`config.mk`:
```
export PLATFORM = asap7
export DESIGN_NAME = escaner_teclado_flat
export DESIGN_NICKNAME = d
export VERILOG_FILES = /design/src/rtl/escaner_teclado_pkg.sv /design/src/rtl/escaner_teclado_if.sv /design/src/rtl/escaner_teclado_acumulador.sv /design/src/rtl/escaner_teclado.sv /design/src/flat_wrapper.sv
export SDC_FILE = /design/constraint.sdc
export NUM_CORES = 1
export LEC_CHECK = 0
export BUFFER_PORTS_ARGS = -buffer_cell BUFx2_ASAP7_75t_R
export CELL_PAD_IN_SITES_DETAIL_PLACEMENT = 0
export CELL_PAD_IN_SITES_GLOBAL_PLACEMENT = 1
export CORE_AREA = 1.2 1.2 12 12.2
export CORNER = TC
export CTS_CLUSTER_DIAMETER = 10
export DETAILED_ROUTE_END_ITERATION = 16
export DIE_AREA = 0 0 13.2 13.4
export PLACE_DENSITY = 0.86
export SLEW_MARGIN = 20
export SYNTH_ARGS = -nofsm -noshare
export SYNTH_HDL_FRONTEND = slang
export SYNTH_SLANG_ARGS = --single-unit
```
`constraint.sdc`:
```
# times in ps, capacitances in fF
create_clock -name Clk -period 480 [get_ports Clk]
set_input_delay 24 -clock Clk [delete_from_list [all_inputs] [get_ports Clk]]
set_output_delay 24 -clock Clk [all_outputs]
set_load 5 [all_outputs]
```
`src/rtl/escaner_teclado_pkg.sv`:
```
// rtl/escaner_teclado_pkg.sv - shared types, key codes and keypad map for the keypad scanner
package escaner_teclado_pkg;

  typedef enum logic [1:0] {
    SIN_TECLA,
    REBOTE,
    PRESIONADA
  } estado_t;

  typedef enum logic [1:0] {
    RES_NINGUNA,
    RES_UNA,
    RES_MULTI
  } resultado_t;

  localparam logic [3:0] TECLA_AST   = 4'hE;
  localparam logic [3:0] TECLA_NUM   = 4'hF;
  localparam int         MAX_DIGITOS = 3;

  // Physical layout: r0 = 1 2 3 A, r1 = 4 5 6 B, r2 = 7 8 9 C, r3 = * 0 # D
  function automatic logic [3:0] codigo_tecla(input logic [1:0] fila, input logic [1:0] col);
    logic [3:0] codigo;
    case ({fila, col})
      4'h0:    codigo = 4'h1;
      4'h1:    codigo = 4'h2;
      4'h2:    codigo = 4'h3;
      4'h3:    codigo = 4'hA;
      4'h4:    codigo = 4'h4;
      4'h5:    codigo = 4'h5;
      4'h6:    codigo = 4'h6;
      4'h7:    codigo = 4'hB;
      4'h8:    codigo = 4'h7;
      4'h9:    codigo = 4'h8;
      4'hA:    codigo = 4'h9;
      4'hB:    codigo = 4'hC;
      4'hC:    codigo = TECLA_AST;
      4'hD:    codigo = 4'h0;
      4'hE:    codigo = TECLA_NUM;
      default: codigo = 4'hD;
    endcase
    return codigo;
  endfunction

endpackage

```
`src/rtl/escaner_teclado_if.sv`:
```
// rtl/escaner_teclado_if.sv - processor-facing key/number bus of the keypad scanner
interface escaner_teclado_if;
  logic [3:0] Tecla;
  logic       Tecla_Valida;
  logic [7:0] N;
  logic       Dato_Listo;
  logic [9:0] Acumulado;
  logic       Error;

  modport master (
    output Tecla, Tecla_Valida, N, Dato_Listo, Acumulado, Error
  );

  modport slave (
    input Tecla, Tecla_Valida, N, Dato_Listo, Acumulado, Error
  );
endinterface

```
`src/rtl/escaner_teclado_acumulador.sv`:
```
// rtl/escaner_teclado_acumulador.sv - decimal entry: up to 3 digits, '#' delivers N, '*' clears
module acumulador_decimal
  import escaner_teclado_pkg::*;
(
  input  logic       i_clk,
  input  logic       i_rst,
  input  logic [3:0] i_tecla,
  input  logic       i_tecla_valida,
  output logic [7:0] o_n,
  output logic       o_dato_listo,
  output logic [9:0] o_acumulado,
  output logic       o_error
);

  logic [7:0] r_n;
  logic       r_dato_listo;
  logic [9:0] r_acum;
  logic [1:0] r_digitos;
  logic       r_error;
  logic [9:0] w_siguiente;

  // At most two digits are held when a third arrives, so 99*10+9 always fits in 10 bits
  assign w_siguiente = r_acum * 10'd10 + {6'd0, i_tecla};

  always_ff @(posedge i_clk) begin
    if (i_rst) begin
      r_n          <= '0;
      r_dato_listo <= 1'b0;
      r_acum       <= '0;
      r_digitos    <= '0;
      r_error      <= 1'b0;
    end else begin
      r_dato_listo <= 1'b0;
      if (i_tecla_valida) begin
        if (i_tecla <= 4'd9) begin
          if (r_digitos < 2'(MAX_DIGITOS)) begin
            r_acum    <= w_siguiente;
            r_digitos <= r_digitos + 2'd1;
          end
        end else if (i_tecla == TECLA_AST) begin
          r_acum    <= '0;
          r_digitos <= '0;
          r_error   <= 1'b0;
        end else if (i_tecla == TECLA_NUM && r_digitos != 2'd0) begin
          if (r_acum <= 10'd255) begin
            r_n          <= r_acum[7:0];
            r_dato_listo <= 1'b1;
            r_error      <= 1'b0;
          end else begin
            r_error <= 1'b1;
          end
          r_acum    <= '0;
          r_digitos <= '0;
        end
      end
    end
  end

  assign o_n          = r_n;
  assign o_dato_listo = r_dato_listo;
  assign o_acumulado  = r_acum;
  assign o_error      = r_error;

endmodule

```
`src/rtl/escaner_teclado.sv`:
```
// rtl/escaner_teclado.sv - 4x4 keypad scanner, debounce FSM and decimal entry
// Build option ESCANER_REPETICION_EN adds auto-repeat of a held key every REPEAT_SCANS scans.
module escaner_teclado
  import escaner_teclado_pkg::*;
#(
  parameter int SCAN_DIV       = 100_000,
  parameter int DEBOUNCE_SCANS = 3,
  parameter int REPEAT_SCANS   = 25
) (
  input  logic       Clk,
  input  logic       Reset,
  input  logic [3:0] Columnas,
  output logic [3:0] Filas,
  escaner_teclado_if.master bus
);

  localparam int CNT_W = $clog2(SCAN_DIV);
  localparam int DEB_W = $clog2(DEBOUNCE_SCANS + 1);

  if (SCAN_DIV < 4 || DEBOUNCE_SCANS < 1 || REPEAT_SCANS < 1) begin : g_parametro_invalido
  end

  logic [3:0]       r_col_meta;
  logic [3:0]       r_col_sinc;
  logic [CNT_W-1:0] r_cnt_div;
  logic [1:0]       r_fila;
  logic             r_hay_tecla;
  logic             r_multi;
  logic [3:0]       r_codigo_scan;

  logic             w_muestra;
  logic             w_fin_scan;
  logic [3:0]       w_pulsadas;
  logic             w_fila_hay;
  logic             w_una_col;
  logic [1:0]       w_col_idx;
  logic             w_hay_total;
  logic             w_multi_total;
  logic [3:0]       w_codigo_total;
  resultado_t       w_resultado;

  assign w_muestra  = (r_cnt_div == CNT_W'(SCAN_DIV - 1));
  assign w_fin_scan = w_muestra && (r_fila == 2'd3);
  assign w_pulsadas = ~r_col_sinc;
  assign w_fila_hay = |w_pulsadas;
  assign w_una_col  = w_fila_hay && ((w_pulsadas & (w_pulsadas - 4'd1)) == 4'd0);

  always_comb begin
    w_col_idx = 2'd0;
    for (int c = 3; c >= 0; c--) begin
      if (w_pulsadas[c]) w_col_idx = 2'(c);
    end
  end

  // Combine the row being sampled with what earlier rows of this scan already saw
  assign w_hay_total    = r_hay_tecla | w_fila_hay;
  assign w_multi_total  = r_multi | (w_fila_hay & (!w_una_col | r_hay_tecla));
  assign w_codigo_total = w_fila_hay ? codigo_tecla(r_fila, w_col_idx) : r_codigo_scan;
  assign w_resultado    = w_multi_total ? RES_MULTI : (w_hay_total ? RES_UNA : RES_NINGUNA);

  assign Filas = ~(4'b0001 << r_fila);

  always_ff @(posedge Clk) begin
    if (Reset) begin
      r_col_meta    <= 4'hF;
      r_col_sinc    <= 4'hF;
      r_cnt_div     <= '0;
      r_fila        <= '0;
      r_hay_tecla   <= 1'b0;
      r_multi       <= 1'b0;
      r_codigo_scan <= '0;
    end else begin
      r_col_meta <= Columnas;
      r_col_sinc <= r_col_meta;
      if (w_muestra) begin
        r_cnt_div <= '0;
        r_fila    <= r_fila + 2'd1;
        if (w_fin_scan) begin
          r_hay_tecla   <= 1'b0;
          r_multi       <= 1'b0;
          r_codigo_scan <= '0;
        end else begin
          r_hay_tecla   <= w_hay_total;
          r_multi       <= w_multi_total;
          r_codigo_scan <= w_codigo_total;
        end
      end else begin
        r_cnt_div <= r_cnt_div + 1'b1;
      end
    end
  end

  estado_t          r_estado, w_estado_sig;
  logic [3:0]       r_cand, w_cand_sig;
  logic [DEB_W-1:0] r_deb_cnt, w_deb_sig;
  logic [3:0]       r_tecla, w_tecla_sig;
  logic             r_valida, w_valida_sig;
  logic [DEB_W-1:0] w_deb_inc;

  assign w_deb_inc = r_deb_cnt + 1'b1;

`ifdef ESCANER_REPETICION_EN
  localparam int REP_W = $clog2(REPEAT_SCANS + 1);
  logic [REP_W-1:0] r_rep_cnt, w_rep_sig;
  logic [REP_W-1:0] w_rep_inc;
  assign w_rep_inc = r_rep_cnt + 1'b1;
`endif

  always_ff @(posedge Clk) begin
    if (Reset) begin
      r_estado  <= SIN_TECLA;
      r_cand    <= '0;
      r_deb_cnt <= '0;
      r_tecla   <= '0;
      r_valida  <= 1'b0;
`ifdef ESCANER_REPETICION_EN
      r_rep_cnt <= '0;
`endif
    end else begin
      r_estado  <= w_estado_sig;
      r_cand    <= w_cand_sig;
      r_deb_cnt <= w_deb_sig;
      r_tecla   <= w_tecla_sig;
      r_valida  <= w_valida_sig;
`ifdef ESCANER_REPETICION_EN
      r_rep_cnt <= w_rep_sig;
`endif
    end
  end

  // r_deb_cnt counts matching presses in REBOTE and empty scans in PRESIONADA
  always_comb begin
    w_estado_sig = r_estado;
    w_cand_sig   = r_cand;
    w_deb_sig    = r_deb_cnt;
    w_tecla_sig  = r_tecla;
    w_valida_sig = 1'b0;
`ifdef ESCANER_REPETICION_EN
    w_rep_sig    = r_rep_cnt;
`endif
    if (w_fin_scan) begin
      case (r_estado)
        SIN_TECLA: begin
          if (w_resultado == RES_UNA) begin
            w_cand_sig = w_codigo_total;
            if (DEBOUNCE_SCANS == 1) begin
              w_estado_sig = PRESIONADA;
              w_tecla_sig  = w_codigo_total;
              w_valida_sig = 1'b1;
              w_deb_sig    = '0;
`ifdef ESCANER_REPETICION_EN
              w_rep_sig    = '0;
`endif
            end else begin
              w_estado_sig = REBOTE;
              w_deb_sig    = DEB_W'(1);
            end
          end
        end
        REBOTE: begin
          if (w_resultado == RES_UNA && w_codigo_total == r_cand) begin
            if (w_deb_inc == DEB_W'(DEBOUNCE_SCANS)) begin
              w_estado_sig = PRESIONADA;
              w_tecla_sig  = r_cand;
              w_valida_sig = 1'b1;
              w_deb_sig    = '0;
`ifdef ESCANER_REPETICION_EN
              w_rep_sig    = '0;
`endif
            end else begin
              w_deb_sig = w_deb_inc;
            end
          end else begin
            w_estado_sig = SIN_TECLA;
            w_deb_sig    = '0;
          end
        end
        PRESIONADA: begin
          if (w_resultado != RES_UNA) begin
            if (w_deb_inc == DEB_W'(DEBOUNCE_SCANS)) begin
              w_estado_sig = SIN_TECLA;
              w_deb_sig    = '0;
            end else begin
              w_deb_sig = w_deb_inc;
            end
          end else begin
            w_deb_sig = '0;
          end
`ifdef ESCANER_REPETICION_EN
          if (w_resultado == RES_UNA && w_codigo_total == r_cand) begin
            if (w_rep_inc == REP_W'(REPEAT_SCANS)) begin
              w_valida_sig = 1'b1;
              w_rep_sig    = '0;
            end else begin
              w_rep_sig = w_rep_inc;
            end
          end else begin
            w_rep_sig = '0;
          end
`endif
        end
        default: w_estado_sig = SIN_TECLA;
      endcase
    end
  end

  assign bus.Tecla        = r_tecla;
  assign bus.Tecla_Valida = r_valida;

  acumulador_decimal u_acumulador (
    .i_clk          (Clk),
    .i_rst          (Reset),
    .i_tecla        (r_tecla),
    .i_tecla_valida (r_valida),
    .o_n            (bus.N),
    .o_dato_listo   (bus.Dato_Listo),
    .o_acumulado    (bus.Acumulado),
    .o_error        (bus.Error)
  );

endmodule

```
`src/flat_wrapper.sv`:
```
// flat-port wrapper written by rule: the top's interface ports become plain ports
module escaner_teclado_flat import escaner_teclado_pkg::*;
#(
  parameter int SCAN_DIV       = 100_000,
  parameter int DEBOUNCE_SCANS = 3,
  parameter int REPEAT_SCANS   = 25
)
  (Clk, Reset, Columnas, Filas, bus_Tecla, bus_Tecla_Valida, bus_N, bus_Dato_Listo, bus_Acumulado, bus_Error);
  escaner_teclado_if bus_i ();
  input  logic Clk;
  input  logic Reset;
  input  logic [3:0] Columnas;
  output logic [3:0] Filas;
  output wire logic [$bits(bus_i.Tecla)-1:0] bus_Tecla;
  output wire logic [$bits(bus_i.Tecla_Valida)-1:0] bus_Tecla_Valida;
  output wire logic [$bits(bus_i.N)-1:0] bus_N;
  output wire logic [$bits(bus_i.Dato_Listo)-1:0] bus_Dato_Listo;
  output wire logic [$bits(bus_i.Acumulado)-1:0] bus_Acumulado;
  output wire logic [$bits(bus_i.Error)-1:0] bus_Error;
  assign bus_Tecla = bus_i.Tecla;
  assign bus_Tecla_Valida = bus_i.Tecla_Valida;
  assign bus_N = bus_i.N;
  assign bus_Dato_Listo = bus_i.Dato_Listo;
  assign bus_Acumulado = bus_i.Acumulado;
  assign bus_Error = bus_i.Error;
  escaner_teclado #(.SCAN_DIV(SCAN_DIV), .DEBOUNCE_SCANS(DEBOUNCE_SCANS), .REPEAT_SCANS(REPEAT_SCANS)) u_core (.Clk(Clk), .Reset(Reset), .Columnas(Columnas), .Filas(Filas), .bus(bus_i));
endmodule
```
Yosys cells after proc, flatten, opt, wreduce, memory -nomap -nowiden
Memories as Yosys holds them, arrays and structs flattened.
Index checks and enable logic that the tools add are counted.
Word-level totals
  register bits after elaboration: 68
  ROM bits: 64
  logic and storage cells: 113
  memories: 1
Memories
  (no name shown): words 16, bits a word 4, read ports 1, clocked after Yosys merged registers in 0, write ports 0, RTL line escaner_teclado_pkg.sv:23  | case ({fila, col})
Operators by class
  add/subtract/negate cells: 6
  multiply operators: 1
  order comparisons: 3
  equality and inequality tests: 15
  shift-type cells: 1
  multiplexer cells: 33
  bitwise logic cells: 14
  reduce and logical (&&, ||, !) cells: 22
Operators by type and width (count)
  $mux 10: 4
  $mux 2: 17
  $add 17x1->17 const B: 1
  $eq 17x17->1 const B: 1
  $pmux 2 s3: 2
  $reduce_and 3->1: 4
  $add 10x4->10: 1
  $le 10x8->1 const B: 1
  $mul 10x3->9 const B: 1
  $ne 2x1->1 const B: 5
  $reduce_and 5->1: 2
  $eq 4x4->1 const B: 2
  $mux 1: 8
  $mux 4: 2
  $not 4->4: 2
  $reduce_or 4->1: 2
  $not 1->1: 7
  $add 2x1->2 const B: 3
  $eq 2x2->1 const B: 3
  $reduce_bool 3->1: 2
  $reduce_or 5->1: 1
  $and 4x4->4: 1
  $eq 2x1->1 const B: 2
  $eq 4x4->1: 1
  14 further kinds: 20

Logic depth before layout (Yosys ltp)
Gate-level depths: netlist of run 1.
  depth after elaboration: 14
  depth in mapped cells: 13
  mapped depth without buffers: 13

Cells and area by module
From an unflattened synthesis of run 1, not the netlist that was laid out.
Second synthesis, totals
  cells, all modules: 453
  area total of the unflattened synthesis: 57.416 um2
Modules (own cells, without submodules)
  escaner_teclado: instances 1, cells each 278, area an instance 34.934 um2
  acumulador_decimal: instances 1, cells each 175, area an instance 22.482 um2

Least setup slack after synthesis of run 1
OpenSTA, ideal clock, no wires.
  kind: reg2reg
  start point: register u_core.u_acumulador.r_acum[3] (netlist: u_core.u_acumulador.o_acumulado[3])
  end point: register u_core.u_acumulador.r_acum[9] (netlist: u_core.u_acumulador.o_acumulado[9])
  setup time: 17.7 ps
  data arrival time: 440.9 ps
  path slack: 21.4 ps
  stages on the path, launching flop included: 14
  cells stage by stage: DFFHQNx1 XNOR2x2 OR3x1 FAx1 FAx1 FAx1 INVx1 FAx1 XNOR2x2 XNOR2x2 XNOR2x2 XNOR2x2 OAI22x1 AND2x2
On the way
  cells in the longest elaborated chain, start to end: 4
RTL lines
  from (decl): RTL line escaner_teclado_acumulador.sv:17  | logic [9:0] r_acum;
  from (signal assigned): RTL line escaner_teclado_acumulador.sv:37  | r_acum <= w_siguiente;
  $mul 10x3->9: RTL line escaner_teclado_acumulador.sv:23  | assign w_siguiente = r_acum * 10'd10 + {6'd0, i_tecla};
  $add 10x4->10: RTL line escaner_teclado_acumulador.sv:23
  $mux 10: RTL line escaner_teclado_acumulador.sv:36  | if (r_digitos < 2'(MAX_DIGITOS)) begin
  $mux 10: RTL line escaner_teclado_acumulador.sv:35  | if (i_tecla <= 4'd9) begin
No other way between the ends. The select of a mux whose other input is x is not followed.
A chain may end at the register's enable or synchronous reset.

Final worst setup path of run 1
  start point: register u_core.u_acumulador.r_acum[1] (netlist: u_core.u_acumulador.o_acumulado[1])
  end point: register u_core.u_acumulador.r_acum[9] (netlist: u_core.u_acumulador.o_acumulado[9])
The elaborated chain is that of the path after synthesis.

==> impl_results.md, run 1 <==
* Area Overhead vs Synth at 11.2%
* CP startpoint kind: register
* CTS root buffer: BUFx4
* Worst Skew at roughly 4.6 ps
* M3 WL at 441 µm
* M4 wire len at 70 µm
* CP max-delay cell: DFFHQNx1
* Crit. End Element: register
* First-pass GRT wire length at 1540 µm
* Design area at roughly 60 µm²
* Cell variety after synth at 34
* Clock latency on the worst-skew pair at approximately 63 ps
* Yosys reg bits at 68
* DP Wirelength at between 600 and 700 µm
* Avg Cell Area, Syn at approximately 0.13 µm²
* Filler Cells Inserted at about 620
* Sequential cell area fraction in the yosys report at 36.6%
* Vias after detailed routing at roughly 3700
* GRT Util Overall at about 6.5%
* Die W at about 13 µm
* Clk slew on worst S/H paths at 21 ps
* Post-Syn Area at between 50 and 60 µm²
* Slew HR at 52.9%
* Drt pass-1 iters at 2
* Cells after DPL at 523
* CTS resizes at 0
* Hold_ws at 16.6 ps
* Initial Utilization at 46.7%
* Worst-path fanout max at 2
* Nets@finish at about 470
* Net count of the mapped netlist at approximately 430
* Initial drt markers at between 90 and 100
* Ys Warns at 1
* Wl on M2 at around 400 µm
* I/O pins at 35
* Clock buffer count from CTS at 9
* Most frequent cells in the layout: 68 x DFFHQNx1, 50 x INVx1, 43 x BUFx2
* Rows at 40
* # clock sinks at 68
* Fin cells at about 550
* Total gr overflow at 0
* Final worst path period share at between 90% and 100%
* Clk buf depth at 2
* RePlAce Congestion at 0.556
* Die Y at roughly 13 µm
* Most common cell after layout, fill and taps aside: DFFHQNx1
* HP Class: in -> reg
* Largest net degree at the start of global routing at 26
* Remaining DRCs at 0
* CP arrival at between 500 and 600 ps
* Maximum clock frequency at around 2200 MHz
* Number of global-route vias before repair at 3442
* Status: completed
* Worst EP required at about 530 ps
* Wire per inst at 1.70 µm
* P_leak at 0.0583 µW
* Post-DRT Antenna Nets at 0
* Cell mode on critical path: XNOR2x2
* Pins Over Slew Limit at 0
* Ratio of cells with drive above 1 in the final layout at 33.8%
* # port buffers at 34
* Syn Inst Count at roughly 420
* Fin. Hold Viols at 0
* Core footprint at between 100 and 150 µm²
* CTS tree: done
* DRT Wirelength at around 930 µm
* Predominant post-synthesis flop cell: DFFHQNx1
* Critical-path cell list: XNOR2x2 -> OR3x1 -> FAx1 -> FAx1 -> FAx1 -> INVx1 -> FAx1 -> XNOR2x2 -> XNOR2x2 -> XNOR2x2 -> XNOR2x2 -> OAI22x1 -> AND2x2
* Async SR Flop Fraction at 0%
* Max rail drop VDD at between 0.002 and 0.0025 V
* Multi-input logic area at between 30 and 40 µm²
* Die area at 177 µm²
* Area after DPL at just under 60 µm²
* PwrDens at roughly 5000 nW/µm²
* Max-Cap Viols at 0
* FF/Latch Area at 19.8 µm²
* Setup violators final at 0
* Post-DR vias/cell at ~6.9
* Period minus WS final at about 450 ps
* Worst Path Class, Setup: reg -> reg
* H-tree Lvls at 3
* Slew @ Worst Pin at 151 ps
* Antenna Diode Count at 0
* Max incr delay on CP at between 50 and 60 ps
* RSZ-0062 raised after global routing: false
* Final Util at between 50% and 60%
* Total Neg Setup Slack at 0 ps
## cell families (layout without fill, tap and decap cells)
logic type,Yosys count,after routing,synth area share (%)
buffers and inverters,70,113,6.73
adders and majority gates,7,7,2.50
AOI/OAI and AO/OA,86,86,18.5
and+or+nand+nor,167,167,28.5
xor gates and xnor gates,24,24,7.13
DFF,68,68,36.6
## final timing paths
kind	start	endpoint	slack, ps	cells past startpoint
setup / recovery	u_core.u_acumulador.o_acumulado[1]	u_core.u_acumulador.o_acumulado[9]	27	13
hold / removal	Columnas[3]	u_core.r_col_meta[3]	17	4
hold reg to reg	u_core.r_col_meta[2]	u_core.r_col_sinc[2]	45	1
setup reg to reg	u_core.u_acumulador.o_acumulado[1]	u_core.u_acumulador.o_acumulado[9]	27	13
## per-layer routing
layer | global-route usage [%] | part of all wire [%] | vias up
M1 | - | - | 1505
M2 | 15.2 | 43 | 2052
M3 | 12.6 | 48 | 159
M4 | 1.79 | 7.5 | 22
M5 | 2.15 | 2.2 | 2
M6 | 0 | 0 | 0
M7 | 0 | 0 | -
## what timing repair did
action / 4_1_cts / 5_1_grt
hold endpoints to repair: 4 / 0
hold buffers: 8 / 0
endpoints found under the setup margin: 0 / 0
setup buffers: 0 / 0
## cell usage after synthesis, types with 7 or more instances
cell | n | area [µm²]
DFFHQNx1 | 68 | 19.8
INVx1 | 50 | 2.19
NAND2x1 | 35 | 3.06
NOR2x1 | 24 | 2.10
OR3x1 | 23 | 2.01
AND3x1 | 21 | 1.84
BUFx2 | 20 | 1.46
AND2x2 | 19 | 1.66
OA211x2 | 19 | 2.22
XNOR2x2 | 19 | 3.05
AO21x1 | 15 | 1.31
OA21x2 | 14 | 1.43
OR2x2 | 14 | 1.22
OAI21x1 | 12 | 1.40
AND4x1 | 10 | 1.02
AOI21x1 | 9 | 1.05
OR5x1 | 8 | 0.933
OAI22x1 | 7 | 1.02
## worst max-delay path, delay by kind of cell (launching register included)
family,cells,cell delay [ps]
fa+ha+maj,4,119
buf+inv,1,20
flops,1,58
simple gates,2,60
compound gates,1,13
xor+xnor,5,171
## state kept, by name, summed over array words and instances (netlist names), 2 cells and up
register,count
u_core.r_cnt_div,17
u_core.u_acumulador.o_acumulado,10
u_core.u_acumulador.o_n,8
u_core.bus.Tecla,4
u_core.r_cand,4
u_core.r_codigo_scan,4
u_core.r_col_meta,4
u_core.r_col_sinc,4
u_core.r_deb_cnt,2
u_core.r_estado,2
u_core.r_fila,2
u_core.u_acumulador.r_digitos,2
## through the flow
stage | worst slack [ps] | total power, µW
after floorplan | 21.4 | 195
after global placement | 25.7 | 197
after detailed placement | 21.4 | 197
after CTS | 24.9 | 302
after global routing | 14.1 | 308
final | 26.9 | 301
## area by class of cell
type                    instances  area share (%)
clock buffers                  13            2.37
clock inverters                 1           0.121
inverters                      50            3.63
multi-input cells             284            51.0
flip-flops and latches         68            32.9
well taps                      80            3.87
repair buffers                 49            6.10
## power breakdown
part	switching, µW	leakage, µW	internal, µW	total (µW)
Sequential	2.09	0.0149	168	170
Clock	56.7	0.00180	52.8	109
Combinational	12.2	0.0416	9.03	21.3
Power figures use the tool's default switching activity.
==> run 2, diff against run 1 <==
--- a/config.mk
+++ b/config.mk
@@ -8,13 +8,15 @@
 export BUFFER_PORTS_ARGS = -buffer_cell BUFx2_ASAP7_75t_R
 export CELL_PAD_IN_SITES_DETAIL_PLACEMENT = 0
 export CELL_PAD_IN_SITES_GLOBAL_PLACEMENT = 1
-export CORE_AREA = 1.2 1.2 12 12.2
+export CORE_AREA = 1.2 1.2 12.3 12.5
 export CORNER = TC
 export CTS_CLUSTER_DIAMETER = 10
 export DETAILED_ROUTE_END_ITERATION = 16
-export DIE_AREA = 0 0 13.2 13.4
-export PLACE_DENSITY = 0.86
+export DIE_AREA = 0 0 13.5 13.7
+export PLACE_DENSITY_LB_ADDON = 0.1
 export SLEW_MARGIN = 20
 export SYNTH_ARGS = -nofsm -noshare
 export SYNTH_HDL_FRONTEND = slang
+export SYNTH_HIERARCHICAL = 1
+export SYNTH_MINIMUM_KEEP_SIZE = 0
 export SYNTH_SLANG_ARGS = --single-unit
==> constraint.sdc (replaced) <==
# times in ps, capacitances in fF
create_clock -name Clk -period 445 [get_ports Clk]
set_input_delay 22.25 -clock Clk [delete_from_list [all_inputs] [get_ports Clk]]
set_output_delay 22.25 -clock Clk [all_outputs]
set_load 5 [all_outputs]
==> run 2 against run 1 <==
Largest power group unchanged. Sequential share of layout area decreased by 1.1 points. Critical path depth decreased by 6. Die area increased by 4.6%. Global-route usage increased by 0.18 points. Sequential power increased by 8%. Count of clock-buffer cells in the layout decreased by 3. Combinational power increased by 7%. Final cell count increased by 4.6%. Register-to-register slack improved by 23 ps. Clock skew decreased by 0.35 ps. Design area increased by 3.6%. Synthesized cell count increased by 7.3%.
==> impl_results.md, run 2 <==
* Synth top area cells: DFFHQNx1 35%, NAND2x1 5.9%, INVx1 4.6%
* Max incr delay on CP at 88 ps (+30 ps)
* Crit. End Element: register
* # clock sinks at 68 (unchanged)
* Post-synthesis compound-gate area fraction at 19.4% (+0.86 points)
* Simple-gate portion of the synthesized area at 27.6% (-0.89 points)
* CP max-delay cell: DFFHQNx1
* HP Class: in -> reg
* I/O pins at 35 (unchanged)
* Pins Over Slew Limit at 0 (unchanged)
* Most Used Layer, Global Route: M2
* Maximum clock frequency at 2530 MHz (+15%)
* Post-DR vias/cell at 6.62 (-3.5%)
* Predominant post-synthesis flop cell: DFFHQNx1
* PwrDens at 5440 nW/µm² (+8.8%)
* Most common cell in the netlist: DFFHQNx1
* P_leak at 0.0610 µW (+4.8%)
* Max-Cap Viols at 0 (unchanged)
* DP Wirelength at 724 µm (+4.9%)
* Vias after detailed routing at 3773 (+0.88%)
* Critical-path cell list: NOR2x2 -> AO32x1 -> OR5x1 -> OA211x2 -> OR5x1 -> OR3x1 -> OA211x2
* Hold path start: Columnas[1]
* Net count of the mapped netlist at 462 (+6.5%)
* Area Overhead vs Synth at 8.68%
* Max rail drop VDD at 0.00283 V (+23%)
* Final worst path period share at 88.8% (-5.6 points)
* Initial Utilization at 47.1% (+0.39 points)
* Most frequent cells in the layout: 68 x DFFHQNx1, 60 x INVx1, 42 x BUFx2
* Core footprint at 122 µm² (+5.1%)
* M3 usage at 14.0% (+1.4 points)
* Slew @ Worst Pin at 136 ps (-14.6 ps)
* Commonest cells post-synth: 68 x DFFHQNx1, 60 x INVx1, 39 x NAND2x1
* CTS root buffer: BUFx4
* Cell variety after synth at 44 (+29%)
* RePlAce Congestion at 0.539 (-3.1%)
* Sequential cell area fraction in the yosys report at 34.5% (-2.1 points)
* Drt pass-1 iters at 3 (+1)
* Slew HR at 57.5% (+4.6 points)
* GRT Util Overall at 6.70% (+0.18 points)
* Reg with most FFs: u_core/r_cnt_div
* RSZ-0062 raised after global routing: false
* GR Util M4 at 1.98% (+0.19 points)
* DRT Wirelength at 979 µm (+5.5%)
* Fin. Hold Viols at 0 (unchanged)
* Remaining DRCs at 0 (unchanged)
* CTS tree: done
* Main combinational cell family by area after synthesis: simple AND/OR/NAND/NOR gates
* Reg2Reg Depth at 7 (-6)
* Hold Crit Depth at 4 (unchanged)
* Antenna Diode Count at 0 (unchanged)
* Adder-cell share of the synthesized area at 1.75% (-0.75 points)
* Worst EP required at 503 ps (-27 ps)
* Clock latency on the worst-skew pair at 64 ps (about the same)
* Avg Cell Area, Syn at 0.127 µm² (-1.3%)
* Clock buffer count from CTS at 9 (unchanged)
* Die W at 13.5 µm (+2.3%)
* Final Util at 51.2% (-0.74 points)
* Total Neg Setup Slack at 0 ps (unchanged)
* Clk slew on worst S/H paths at 23 ps (+3 ps)
* FF-to-FF Start: u_core/r_col_sinc[2]
* Wire per inst at 1.72 µm (+0.87%)
* M2 usage at 14.1% (-1.2 points)
* Worst Path Class, Setup: reg -> reg
* Yosys reg bits at 68 (unchanged)
* Yosys top cell by area: DFFHQNx1
* CTS resizes at 0 (unchanged)
* Ys Warns at 34 (+33)
* CP arrival at 453 ps (-50 ps)
* Worst-path fanout max at 10 (+8)
* Clk buf depth at 2 (unchanged)
* CP startpoint kind: register
* Largest net degree at the start of global routing at 25 (-3.8%)
* Post-DRT Antenna Nets at 0 (unchanged)
* Number of global-route vias before repair at 3478 (+1.0%)
* Worst Skew at 4.27 ps (-0.350 ps)
* Nets@finish at 493 (+4.0%)
* Period minus WS final at 395 ps (-58.1 ps)
* Total gr overflow at 0 (unchanged)
* First-pass GRT wire length at 1640 µm (+6.4%)
* H-tree Lvls at 3 (unchanged)
* Die area at 185 µm² (+4.6%)
* Syn Inst Count at 453 (+7.3%)
* # port buffers at 34 (unchanged)
* Rows at 41 (+2.5%)
* Async SR Flop Fraction at 0% (unchanged)
* Most common cell after layout, fill and taps aside: DFFHQNx1
* Setup violators final at 0 (unchanged)
* Top-area cell type share of the netlist area at 34.5% (-2.1 points)
* Post-Syn Area at 57.4 µm² (+5.9%)
* Ratio of cells with drive above 1 in the final layout at 34.2% (+0.46 points)
* Critical path origin: u_core/r_col_sinc[2]
* Max reg flops at 17 (unchanged)
* XOR/XNOR share of the synthesized area at 6.91% (-0.22 points)
* Initial drt markers at 55 (-40%)
* Status: completed
* Die Y at 13.7 µm (+2.2%)
-- run 2: path summary, 6_finish.rpt --
| kind | slack [ps] | end |
|---|---|---|
| max | 50 | u_core/bus.Tecla[0] |
| min | 13 | u_core/r_col_meta[1] |
| max reg2reg | 50 | u_core/bus.Tecla[0] |
| min reg2reg | 43 | u_core/r_col_sinc[0] |
-- run 2: kinds of logic (layout without fill, tap and decap cells) --
logic type               count (synthesis)  count (layout)
AND/OR/NAND/NOR                        171             171
AO/OA/AOI/OAI                           93              93
buffers and inverters                   91             126
flip-flops                              68              68
XOR/XNOR                                24              24
adder cells (fa/ha/maj)                  6               6
-- run 2: metrics by stage --
stage | setup WS [ps] | total power [µW] | instances | area, µm² | hold WS (ps)
floorplan | 69.5 | 210 | 453 | 57.4 | 32.4
global placement | 53.6 | 212 | 547 | 60.1 | 45.9
detailed placement | 51.2 | 212 | 547 | 60.1 | 46.0
CTS | 50.6 | 342 | 570 | 62.4 | 9.75
global route | 39.2 | 350 | 570 | 62.4 | 8.90
finish | 50.0 | 339 | 570 | 62.4 | 12.6
-- run 2: area by class of cell --
type	instances	area, µm²
multi-input combinational	294	32.0
clock inverter	5	0.408
clock buffer	10	1.36
inverter	61	2.68
tap	82	2.39
fill	651	59.5
sequential	68	19.8
timing repair buffer	50	3.76
-- run 2: power breakdown --
group	switching [µW]	internal, µW	leakage, µW	total (µW)
clock	69.4	63.8	0.00225	133
sequential	2.04	181	0.0149	183
combinational	12.0	10.7	0.0439	22.7
total	83.4	256	0.0610	339
-- run 2: layer usage --
layer  part of all wire (%)  wire (µm)
M5                      2.9         28
M7                        0          0
M2                       40        391
M6                        0          0
M3                       52        513
M4                      4.6         45
-- run 2: critical path, delay by kind of cell (launching register included) --
kind	cells	cell delay (ps)
AOI/OAI and AO/OA	3	117
DFF	1	88
and+or+nand+nor	4	183
-- run 2: what timing repair did --
action / CTS / global route
endpoints found under the hold margin: 4 / 0
setup buffers: 0 / 0
hold buffers: 8 / 0
